==> src/rtl/rr_arbiter_exp8.sv <==
// rr_arbiter_exp8
// Round-robin arbiter that shares one resource among four requesters.
// Priority rotates through a 2-bit pointer. A holder keeps the grant until it
// drops its request or has held for HOLD_MAX cycles. When the grant is released
// it is handed straight to the next requester, so there is no idle gap.
//
// Parameters:
//   HOLD_MAX     maximum consecutive cycles a requester may hold the grant (1..15)
//
// Ports:
//   clockpulse   input   1   sole clock, rising-edge active
//   clear        input   1   synchronous active-high reset
//   request      input   4   level-sensitive request, bit n = requester n
//   grant_out    output  4   one-hot grant, 0000 when nothing is granted
//   grant_index  output  2   binary index of the granted requester, 0 when idle
//   grant_valid  output  1   high while a grant is active
//   expired      output  1   one-cycle pulse following a timeout-forced release
//
// All outputs come straight from flops.

module rr_arbiter_exp8 #(
    parameter int unsigned HOLD_MAX = 4
) (
    input  logic       clockpulse,
    input  logic       clear,
    input  logic [3:0] request,
    output logic [3:0] grant_out,
    output logic [1:0] grant_index,
    output logic       grant_valid,
    output logic       expired
);

    typedef enum logic {
        IDLE  = 1'b0,
        GRANT = 1'b1
    } state_t;

    localparam logic [3:0] HOLD_LIMIT = 4'(HOLD_MAX);

    state_t     state_q, state_d;
    logic [1:0] ptr_q, ptr_d;
    logic [1:0] idx_q, idx_d;
    logic [3:0] hcnt_q, hcnt_d;
    logic       timeout_d;

    logic [3:0] grant_out_q, grant_out_d;
    logic       grant_valid_q, grant_valid_d;
    logic       expired_q, expired_d;

    // Returns the first set request bit, searching upward from 'start' and
    // wrapping modulo 4. The result is only used when at least one bit is set.
    function automatic logic [1:0] pick(input logic [1:0] start, input logic [3:0] req);
        logic [1:0] cand;
        logic [1:0] sel;
        logic       found;
        sel   = start;
        found = 1'b0;
        for (int i = 0; i < 4; i++) begin
            cand = start + 2'(i);
            if (!found && req[cand]) begin
                found = 1'b1;
                sel   = cand;
            end
        end
        return sel;
    endfunction

    // State register. clear takes priority over every other input. It puts the
    // pointer back to 0 and does not produce a release pulse.
    always_ff @(posedge clockpulse) begin
        if (clear) begin
            state_q       <= IDLE;
            ptr_q         <= 2'd0;
            idx_q         <= 2'd0;
            hcnt_q        <= 4'd0;
            grant_out_q   <= 4'b0000;
            grant_valid_q <= 1'b0;
            expired_q     <= 1'b0;
        end else begin
            state_q       <= state_d;
            ptr_q         <= ptr_d;
            idx_q         <= idx_d;
            hcnt_q        <= hcnt_d;
            grant_out_q   <= grant_out_d;
            grant_valid_q <= grant_valid_d;
            expired_q     <= expired_d;
        end
    end

    // Next-state logic. On a release, the pointer moves past the released
    // requester, and the new pointer is used at the same edge to pick the next
    // holder. A timeout where only the current holder is still requesting
    // therefore re-grants that same requester with a fresh count.
    always_comb begin
        state_d   = state_q;
        ptr_d     = ptr_q;
        idx_d     = idx_q;
        hcnt_d    = hcnt_q;
        timeout_d = 1'b0;
        case (state_q)
            IDLE: begin
                if (|request) begin
                    state_d = GRANT;
                    idx_d   = pick(ptr_q, request);
                    hcnt_d  = 4'd1;
                end
            end
            GRANT: begin
                if (!request[idx_q] || (hcnt_q == HOLD_LIMIT)) begin
                    // A voluntary drop outranks a timeout, so the release only
                    // counts as expired if the holder still wanted the grant.
                    timeout_d = request[idx_q];
                    ptr_d     = idx_q + 2'd1;
                    if (|request) begin
                        idx_d  = pick(idx_q + 2'd1, request);
                        hcnt_d = 4'd1;
                    end else begin
                        state_d = IDLE;
                        idx_d   = 2'd0;
                        hcnt_d  = 4'd0;
                    end
                end else begin
                    hcnt_d = hcnt_q + 4'd1;
                end
            end
            default: begin
                state_d = IDLE;
            end
        endcase
    end

    // Output logic. The outputs are computed from the next state so that the
    // registered outputs line up with the state they describe.
    always_comb begin
        grant_valid_d = (state_d == GRANT);
        grant_out_d   = (state_d == GRANT) ? (4'b0001 << idx_d) : 4'b0000;
        expired_d     = timeout_d;
    end

    assign grant_out   = grant_out_q;
    assign grant_index = idx_q;
    assign grant_valid = grant_valid_q;
    assign expired     = expired_q;

endmodule

==> config.mk <==
export PLATFORM = asap7
export DESIGN_NAME = rr_arbiter_exp8
export DESIGN_NICKNAME = d
export VERILOG_FILES = /design/src/rtl/rr_arbiter_exp8.sv
export SDC_FILE = /design/constraint.sdc
export NUM_CORES = 1
export LEC_CHECK = 0
export BUFFER_PORTS_ARGS = -buffer_cell BUFx2_ASAP7_75t_R
export CAP_MARGIN = 10
export CORE_ASPECT_RATIO = 1.25
export CORE_UTILIZATION = 58
export CORNER = BC
export CTS_CLUSTER_DIAMETER = 5
export CTS_CLUSTER_SIZE = 20
export DETAILED_ROUTE_END_ITERATION = 16
export PLACE_DENSITY = 0.81
export SKIP_CTS_REPAIR_TIMING = 1
export SLEW_MARGIN = 10
export SYNTH_ARGS = -nofsm -noshare
export SYNTH_HDL_FRONTEND = slang
export SYNTH_SLANG_ARGS = --single-unit
export TNS_END_PERCENT = 30
==> constraint.sdc <==
# times in ps, capacitances in fF
create_clock -name clockpulse -period 330 [get_ports clockpulse]
set_clock_uncertainty 20 [all_clocks]
set_input_delay 33 -clock clockpulse [delete_from_list [all_inputs] [get_ports clockpulse]]
set_output_delay 33 -clock clockpulse [all_outputs]
set_load 2 [all_outputs]
==> results of run 1 <==
-- path summary, 6_finish.rpt --
check | endpoint | depth (start not counted) | slack, ps
max reg2reg | grant_out[2]$_SDFF_PP0_ | 6 | 80
max | grant_out[2]$_SDFF_PP0_ | 6 | 80
min reg2reg | hcnt_q[2]$_SDFFE_PP0P_ | 2 | 30
min | hcnt_q[2]$_SDFFE_PP0P_ | 3 | 0.8
-- cell usage in the layout, fill, tap and decap left out, types with 3 or more instances in the layout --
cell,n
NOR2x1,5
OR3x1,7
DFFHQNx1,14
AND4x2,3
OA211x2,8
OA21x2,4
NOR3x1,3
INVx1,19
AO21x1,9
AOI21x1,5
AND3x1,4
AO221x2,3
OR2x2,4
BUFx2,17
NAND2x1,8
-- worst max-delay path, delay by kind of cell (launching register included) --
kind / cells / cell delay [ps]
AND/OR/NAND/NOR: 3 / 82
flip-flops: 1 / 71
AO/OA/AOI/OAI: 3 / 67
-- cell type report --
cell class,instances,area [sq um]
clock buffer,4,0.335
fill,135,7.00
inverter,21,1.21
multi-input combinational,84,9.30
sequential,14,4.08
tap,40,1.17
timing repair buffer,15,1.11
-- cells by family after synthesis --
family | after synthesis | synth area share
XOR/XNOR | 1 | 0.0107
AO/OA/AOI/OAI | 36 | 0.290
flip-flops | 14 | 0.272
AND/OR/NAND/NOR | 47 | 0.318
buffers and inverters | 25 | 0.110
-- metal layers --
metal,vias up,wire length (microns)
M2,599,88
M5,0,7
M3,41,142
M6,0,0
M4,8,17
M1,463,-
M7,-,0
-- through the flow --
| stage | std cells | hold WS (ps) | power [mW] |
|---|---|---|---|
| after global placement | 173 | 24.7 | 0.161 |
| after CTS | 177 | -11.0 | 0.200 |
| final | 178 | 0.752 | 0.200 |
| after floorplan | 123 | 7.73 | 0.150 |
| after detailed placement | 173 | 24.7 | 0.161 |
| after global routing | 178 | 0.327 | 0.205 |
-- registers in the layout, summed over array words and instances, names as in the netlist --
register and flops:
grant_valid 1, grant_index 2, hcnt_q 4, grant_out 4, ptr_q 2, expired 1
-- where the power goes --
part           internal, mW  switching (mW)  total [mW]
registers            0.0737         0.00903      0.0827
logic                0.0391          0.0375      0.0766
clock network        0.0195          0.0207      0.0402
==> results by group, run 1 <==
Flow run
  – Max-Cap Viols: 0

Drt
  – Antenna-violating nets left: 0
  – Vias: 1111
  – DRC viols: 0
  – Post-Route WL: 255 microns
  – Via/cell ratio: 6.24
  – DR iter-0 viols: 22
  – DR WL/cell: 1.43 microns
  – 1st-pass router iterations: 4

Pwr
  – PD cells: 11600 nW/um^2
  – Max rail drop VDD: 4.88 mV
  – Leak: 10.3 nW

Floorplanning
  – # rows: 20
  – Core area: 24.2 sq um
  – Number of I/O pins: 14
  – Die ar.: 50.4 sq um
  – Die height: 7.69 microns
  – Starting Density: 0.621
  – Die Width: 6.55 microns

Layout
  – Diode count: 0
  – Final Net Count: 145
  – Final core utilization: 0.711
  – Layout cell share with drive strength beyond 1: 0.406
  – Area delta synth->final: 14.5%
  – Final instance area: 17.2 sq um

Placement
  – DP HPWL: 204 microns
  – Pre-CTS setup slack: 79.6 ps
  – Placer Congestion: 0.499
  – I/O Buffers: 13
  – DP Area: 16.8 sq um

Logic synthesis
  – Synth top area share: 0.272
  – Ys flop type: DFFHQNx1
  – Post-synthesis cell count: 123
  – Synth top area cells: DFFHQNx1 (27%), OA211x2 (6.2%), INVx1 (5.5%)
  – Post-Syn Area: 15.0 sq um
  – Dominant cell type by area after synthesis: DFFHQNx1
  – Top cells by count, synth: INVx1 (19), DFFHQNx1 (14), AO21x1 (9)
  – Distinct cells, synth: 35
  – Seq cells post-synth: 14
  – Sequential-to-total area share from yosys stat: 0.272
  – Top-count cell post-synth: INVx1
  – Syn nets: 129
  – Ys async rst share: 0
  – YS warnings: 1
  – Syn_area_per_cell: 0.122 sq um

Setup path
  – Worst setup SP type: register
  – Class of the most critical setup path: register to register
  – CP max FO: 13
  – CP max-delay cell: DFFHQNx1
  – Crit path from: grant_index[0]$_SDFF_PP0_
  – Data arrival, critical path: 253 ps
  – CP Capture Type: register
  – Worst path required time: 334 ps
  – R2r startpoint: grant_index[0]$_SDFF_PP0_
  – Cells along the critical path: NAND2x1 -> OA211x2 -> OR4x2 -> OAI22x1 -> AO21x2 -> AND4x2
  – Worst path max stage delay: 71 ps

Timing
  – Final Cycle Share: 0.757
  – Setup TNS: 0 ps
  – Worst-Margin Slew: 77.7 ps
  – Setup WS post-layout: 80.3 ps
  – Tmin final: 250 ps
  – Max_slew headroom: 0.757
  – Final hold vios: 0
  – Final setup vio count: 0
  – RSZ-0062 raised after global routing: no
  – FMAX: 4.00 GHz
  – Slew Limit Fails: 0

Outcome
  – Status: finished clean

GRT
  – GRT Max-Usage Layer: M3
  – GRT Residual Overflow: 0
  – M3 usage: 0.147
  – First-pass GRT wire length: 423 microns
  – GR Util M4: 0.0187
  – Largest net degree at the start of global routing: 14
  – M2 usage: 0.127
  – Total track usage: 0.0668
  – Vias in the first global route: 1021

CTS
  – Clock Tree Buf Depth: 2
  – Worst-path clk slew: 19 ps
  – Max H-tree Level: 1
  – Clk Latency, worst-skew pair: 31 ps
  – CTS buffer count: 3
  – CTS tree: done
  – Clock tree sinks: 14
  – CTS root buf: BUFx2

Min path
  – Worst hold start: clear
  – Hold Crit Class: input port to register
(Power assumes the default switching activity.)
==> inputs of run 2 (changes only) <==
Settings changed: CORE_UTILIZATION 58 to 57, PLACE_DENSITY 0.81 to 0.8.
Clock period 330 ps to 240 ps, I/O delays scaled along.
==> run 2 against run 1 <==
Net effect:
- register-to-register slack lost 67 ps
- sequential share of layout area decreased by 0.76 points
- die area grew 1.3%
- non-clock buffer count grew 6
- first-iteration DRC count grew 14%
- count of clock-buffer cells in the layout unchanged
- flip-flop and latch count is the same
- largest cell class unchanged
==> results by group, run 2 (synthesis results as in run 1) <==
Pwr
  – Sw power: 94.9 uW (+41%)
  – Max rail drop VDD: 6.41 mV (+31%)
  – Switch share: 0.336 (-0.000731)
  – Total power: 282 uW (+41%)
  – Flop pwr share: 0.385 (-0.030)
  – Logic pwr share: 0.417 (+0.033)
  – PD cells: 15900 nW/um^2 (+37%)
  – Internal power: 187 uW (+42%)
  – Leak: 11.0 nW (+6.7%)
  – Clock Power Share: 0.199 (-0.002)

Placement
  – I/O Buffers: 13 (unchanged)
  – Placer Congestion: 0.510 (+2.2%)
  – DP Area: 17.3 sq um (+3.0%)
  – DP HPWL: 221 microns (+8.3%)

Floorplanning
  – Number of I/O pins: 14 (unchanged)
  – # rows: 20 (unchanged)
  – Die Width: 6.59 microns (+0.61%)
  – Core area: 24.5 sq um (+1.2%)
  – Starting Density: 0.614 (-0.00738)
  – Die ar.: 51.0 sq um (+1.3%)
  – Die height: 7.74 microns (+0.65%)

Setup path
  – Crit path from: grant_index[0]$_SDFF_PP0_
  – Cells along the critical path: BUFx6f -> NAND2x1 -> OA211x2 -> OR4x2 -> BUFx3 -> OR4x2 -> AOI21x1
  – Critical path's most frequent cell: OR4x2
  – Reg2reg setup slack: 13 ps (-67 ps)
  – Data arrival, critical path: 230 ps (-23 ps)
  – RR Endpoint: hcnt_q[2]$_SDFFE_PP0P_
  – Class of the most critical setup path: register to register
  – Worst Reg-to-Reg Cells: 7 (+1)
  – CP max-delay cell: DFFHQNx1
  – R2r startpoint: grant_index[0]$_SDFF_PP0_
  – Worst path max stage delay: 41 ps (-30 ps)
  – Worst path required time: 243 ps (-90 ps)
  – CP Capture Type: register
  – CP max FO: 13 (unchanged)
  – Worst Setup EP: hcnt_q[2]$_SDFFE_PP0P_
  – Worst setup SP type: register

CTS
  – CTS root buf: BUFx2
  – Max H-tree Level: 1 (unchanged)
  – Worst-path clk slew: 19 ps (about the same)
  – Clock Tree Buf Depth: 2 (unchanged)
  – CTS buffer count: 3 (unchanged)
  – Clock tree sinks: 14 (unchanged)
  – CTS tree: done
  – Clk Latency, worst-skew pair: 31 ps (about the same)

Timing
  – Final hold vios: 0 (unchanged)
  – RSZ-0062 raised after global routing: no
  – FMAX: 4.41 GHz (+10%)
  – Final hold slack: 3.39 ps (+2.64 ps)
  – Setup TNS: 0 ps (unchanged)
  – Final Cycle Share: 0.945 (+0.188)
  – Tmin final: 227 ps (-22.9 ps)
  – Worst-Margin Slew: 46.9 ps (-30.7 ps)
  – Max_slew headroom: 0.853 (+0.0961)
  – Final setup vio count: 0 (unchanged)
  – Slew Limit Fails: 0 (unchanged)

Layout
  – Diode count: 0 (unchanged)
  – Most common cell after layout, fill and taps aside: INVx1
  – Fillcell total: 136 (+0.74%)
  – Most frequent cells in the layout: INVx1 (19), BUFx2 (18), DFFHQNx1 (14), AO21x1 (9)
  – Final Net Count: 151 (+4.1%)
  – Area delta synth->final: 18.2%
  – Final instance area: 17.8 sq um (+3.3%)
  – Layout cell share with drive strength beyond 1: 0.431 (+0.0248)

GRT
  – GRT Residual Overflow: 0 (unchanged)
  – Largest net degree at the start of global routing: 14 (unchanged)
  – First-pass GRT wire length: 462 microns (+9.2%)
  – Total track usage: 0.0711 (+0.00428)
  – Vias in the first global route: 1145 (+12%)

Drt
  – DR iter-0 viols: 25 (+14%)
  – Vias: 1160 (+4.4%)
  – Via/cell ratio: 6.30 (+1.0%)
  – DR WL/cell: 1.47 microns (+2.4%)
  – DRC viols: 0 (unchanged)
  – Post-Route WL: 270 microns (+5.9%)
  – Antenna-violating nets left: 0 (unchanged)
  – 1st-pass router iterations: 2 (-2)

Flow run
  – Max-Cap Viols: 0 (unchanged)

Outcome
  – Status: finished clean

Min path
  – Hold Crit Class: input port to register
==> run 2: changes by cell type in the layout (fill, tap and decap cells not counted), sizes merged <==
cell	previous run	this run
BUF	19	25
==> run 2: worst max-delay path, delay by kind of cell, from the launching register on <==
| family | cells | cell delay (ps) |
|---|---|---|
| DFF | 1 | 41 |
| and+or+nand+nor | 3 | 77 |
| buffers and inverters | 2 | 37 |
| AOI/OAI and AO/OA | 2 | 41 |
==> run 2: layout make-up <==
type,count,area [sq um],share of cell area
clock buffer,4,0.335,0.0189
inverter,21,1.21,0.0681
multi-input combinational,84,9.30,0.523
sequential,14,4.08,0.230
tap,40,1.17,0.0656
timing repair buffer,21,1.68,0.0943
==> run 2: metrics by stage <==
stage | worst slack (ps) | std cells | utilization
floorplan | 10.1 | 123 | -
global placement | 15.8 | 178 | 0.706
detailed placement | 13.3 | 178 | 0.706
CTS | 14.9 | 182 | 0.720
global route | 8.93 | 184 | 0.726
finish | 13.2 | 184 | 0.726
==> run 2: how the worst min path moves through the flow <==
stage / end / depth (start not counted) / start
floorplan: hcnt_q[2]$_SDFFE_PP0P_ / 1 / clear
global placement: hcnt_q[2]$_SDFFE_PP0P_ / 2 / clear
detailed placement: hcnt_q[2]$_SDFFE_PP0P_ / 2 / clear
CTS: hcnt_q[2]$_SDFFE_PP0P_ / 2 / clear
global route: hcnt_q[2]$_SDFFE_PP0P_ / 4 / clear
finish: hcnt_q[2]$_SDFFE_PP0P_ / 4 / clear
==> run 2: power groups by stage <==
stage	Clock (mW)	Combinational (mW)	Sequential, mW
after floorplan	0	0.0932	0.114
after global placement	0	0.115	0.112
after detailed placement	0	0.117	0.112
after CTS	0.0575	0.117	0.109
after global routing	0.0599	0.122	0.109
final	0.0561	0.118	0.109
==> run 2: metal layers <==
layer,GRT usage,vias to the layer above,wire length [microns]
M4,0.0160,9,16
M1,-,475,-
M6,0,0,0
M2,0.130,628,91
M7,0,-,0
M5,0.0296,0,10
M3,0.165,48,152
==> inputs of run 3 (changes only) <==
Settings changed: CTS_CLUSTER_SIZE 20 to unset, REMOVE_ABC_BUFFERS set to 1.
==> run 3 against run 2 <==
Net effect:
- via count decreased by 2.8%
- flip-flop and latch count did not move
- total power decreased by 0.36%
- highest routed layer unchanged
- die area unchanged
- sequential share of layout area grew 0.11 points
- critical path depth unchanged
==> results by group, run 3 (synthesis results as in run 1) <==
Timing
  – Tmin final: 226 ps (-0.527 ps)
  – Slew Limit Fails: 0 (unchanged)
  – Max_slew headroom: 0.851 (-0.00243)
  – Final setup vio count: 0 (unchanged)
  – FMAX: 4.42 GHz (+0.23%)
  – Final hold vios: 0 (unchanged)
  – RSZ-0062 raised after global routing: no
  – Setup WS post-layout: 13.7 ps (+0.527 ps)
  – Final Cycle Share: 0.943 (-0.00220)
  – Worst-Margin Slew: 47.7 ps (+0.779 ps)

Floorplanning
  – Die height: 7.74 microns (unchanged)
  – Die ar.: 51.0 sq um (unchanged)
  – Core area: 24.5 sq um (unchanged)
  – # rows: 20 (unchanged)
  – Number of I/O pins: 14 (unchanged)
  – Die Width: 6.59 microns (unchanged)
  – Starting Density: 0.614 (unchanged)

Setup path
  – Cells along the critical path: BUFx6f -> NAND2x1 -> OA211x2 -> OR4x2 -> BUFx3 -> OR4x2 -> AOI21x1
  – Worst Setup EP: hcnt_q[2]$_SDFFE_PP0P_
  – CP max FO: 13 (unchanged)
  – R2r startpoint: grant_index[0]$_SDFF_PP0_
  – Worst setup SP type: register
  – Crit path max-delay family: simple AND/OR/NAND/NOR gates
  – Class of the most critical setup path: register to register
  – CP max-delay cell: DFFHQNx1
  – Reg2reg setup slack: 14 ps (about the same)
  – Data arrival, critical path: 229 ps (about the same)
  – Critical path buffer and inverter count: 2 (unchanged)
  – Crit path from: grant_index[0]$_SDFF_PP0_
  – Worst path required time: 243 ps (about the same)
  – Critical path depth in cells: 7 (unchanged)
  – Critical path's most frequent cell: OR4x2
  – Worst path max stage delay: 41 ps (about the same)
  – Worst Reg-to-Reg Cells: 7 (unchanged)
  – RR Endpoint: hcnt_q[2]$_SDFFE_PP0P_
  – CP Capture Type: register

Pwr
  – Leak: 10.9 nW (-1.1%)
  – PD cells: 15900 nW/um^2 (+0.13%)
  – Max rail drop VDD: 6.01 mV (-6.2%)
  – Total power: 281 uW (-0.36%)

CTS
  – CTS root buf: BUFx2
  – CTS tree: done
  – Clk Latency, worst-skew pair: 31 ps (about the same)
  – Worst-path clk slew: 19 ps (about the same)
  – Max H-tree Level: 1 (unchanged)
  – CTS buffer count: 3 (unchanged)
  – Clock tree sinks: 14 (unchanged)
  – Clock Tree Buf Depth: 2 (unchanged)

Drt
  – Antenna-violating nets left: 0 (unchanged)
  – DRC viols: 0 (unchanged)
  – DR WL/cell: 1.49 microns (+1.7%)
  – Via/cell ratio: 6.16 (-2.3%)
  – 1st-pass router iterations: 3 (+1)
  – DR iter-0 viols: 41 (+64%)
  – Vias: 1127 (-2.8%)
  – Post-Route WL: 273 microns (+1.1%)

Layout
  – Diode count: 0 (unchanged)
  – Final core utilization: 0.722 (-0.00357)
  – Most frequent cells in the layout: INVx1 (19), BUFx2 (18), DFFHQNx1 (14), AO21x1 (9)
  – Final Net Count: 150 (-0.66%)
  – Area delta synth->final: 17.7%
  – Most common cell after layout, fill and taps aside: INVx1
  – Post-route insts no fill: 183 (-0.54%)
  – Layout cell share with drive strength beyond 1: 0.427 (-0.00398)

Placement
  – I/O Buffers: 13 (unchanged)
  – DP HPWL: 223 microns (+1.1%)
  – Placer Congestion: 0.524 (+2.7%)
  – Placed Instances: 177 (-0.56%)
  – Pre-CTS setup slack: 12.7 ps (-0.657 ps)

GRT
  – Vias in the first global route: 1103 (-3.7%)
  – Largest net degree at the start of global routing: 14 (unchanged)
  – Total track usage: 0.0697 (-0.00132)
  – GRT Residual Overflow: 0 (unchanged)
  – First-pass GRT wire length: 456 microns (-1.3%)

Flow run
  – Max-Cap Viols: 0 (unchanged)

Outcome
  – Status: finished clean

Min path
  – Hold Crit Class: input port to register
[run 3: changes by cell type in the layout (fill, tap and decap cells not counted), sizes merged]
cell / change
BUF: -1
[run 3: report_power, final]
part | total, mW | internal, mW | switching [mW]
Combinational | 0.117 | 0.0583 | 0.0586
Sequential | 0.109 | 0.101 | 0.00736
Clock | 0.0558 | 0.0269 | 0.0289
[run 3: layout make-up]
type	count	area, sq um
multi-input combinational	84	9.30
clock buffer	4	0.335
sequential	14	4.08
fill	131	6.81
tap	40	1.17
inverter	21	1.21
timing repair buffer	20	1.59
[run 3: layer usage]
layer  wire, microns  share of wire  vias to the layer above  track usage
M3               150           0.55                       54        0.156
M7                 0              0                        -            0
M6                 0              0                        0            0
M1                 -              -                      473            -
M5                 9          0.033                        0       0.0313
M2                95           0.35                      592        0.134
M4                16          0.059                        8       0.0143
[run 3: stage by stage]
stage	hold WS [ps]	setup TNS [ps]	instance area, sq um
final	4.88	0	17.7
after global routing	4.66	0	17.7
after CTS	-18.8	0	17.5
after detailed placement	16.6	0	17.2
after global placement	16.2	0	17.2
after floorplan	-1.27	-26.6	14.6
[run 3: worst min-delay path by stage]
stage               cells past startpoint  slack (ps)                endpoint   from
global route                            4           5  hcnt_q[2]$_SDFFE_PP0P_  clear
finish                                  4           5  hcnt_q[2]$_SDFFE_PP0P_  clear
detailed placement                      2          17  hcnt_q[2]$_SDFFE_PP0P_  clear
floorplan                               1          -1  hcnt_q[2]$_SDFFE_PP0P_  clear
CTS                                     2         -19  hcnt_q[2]$_SDFFE_PP0P_  clear
global placement                        2          16  hcnt_q[2]$_SDFFE_PP0P_  clear
[run 3: worst min-delay path: stages]
cell,delay [ps]
BUFx2,10
BUFx2,13
BUFx2,16
AOI21x1,6
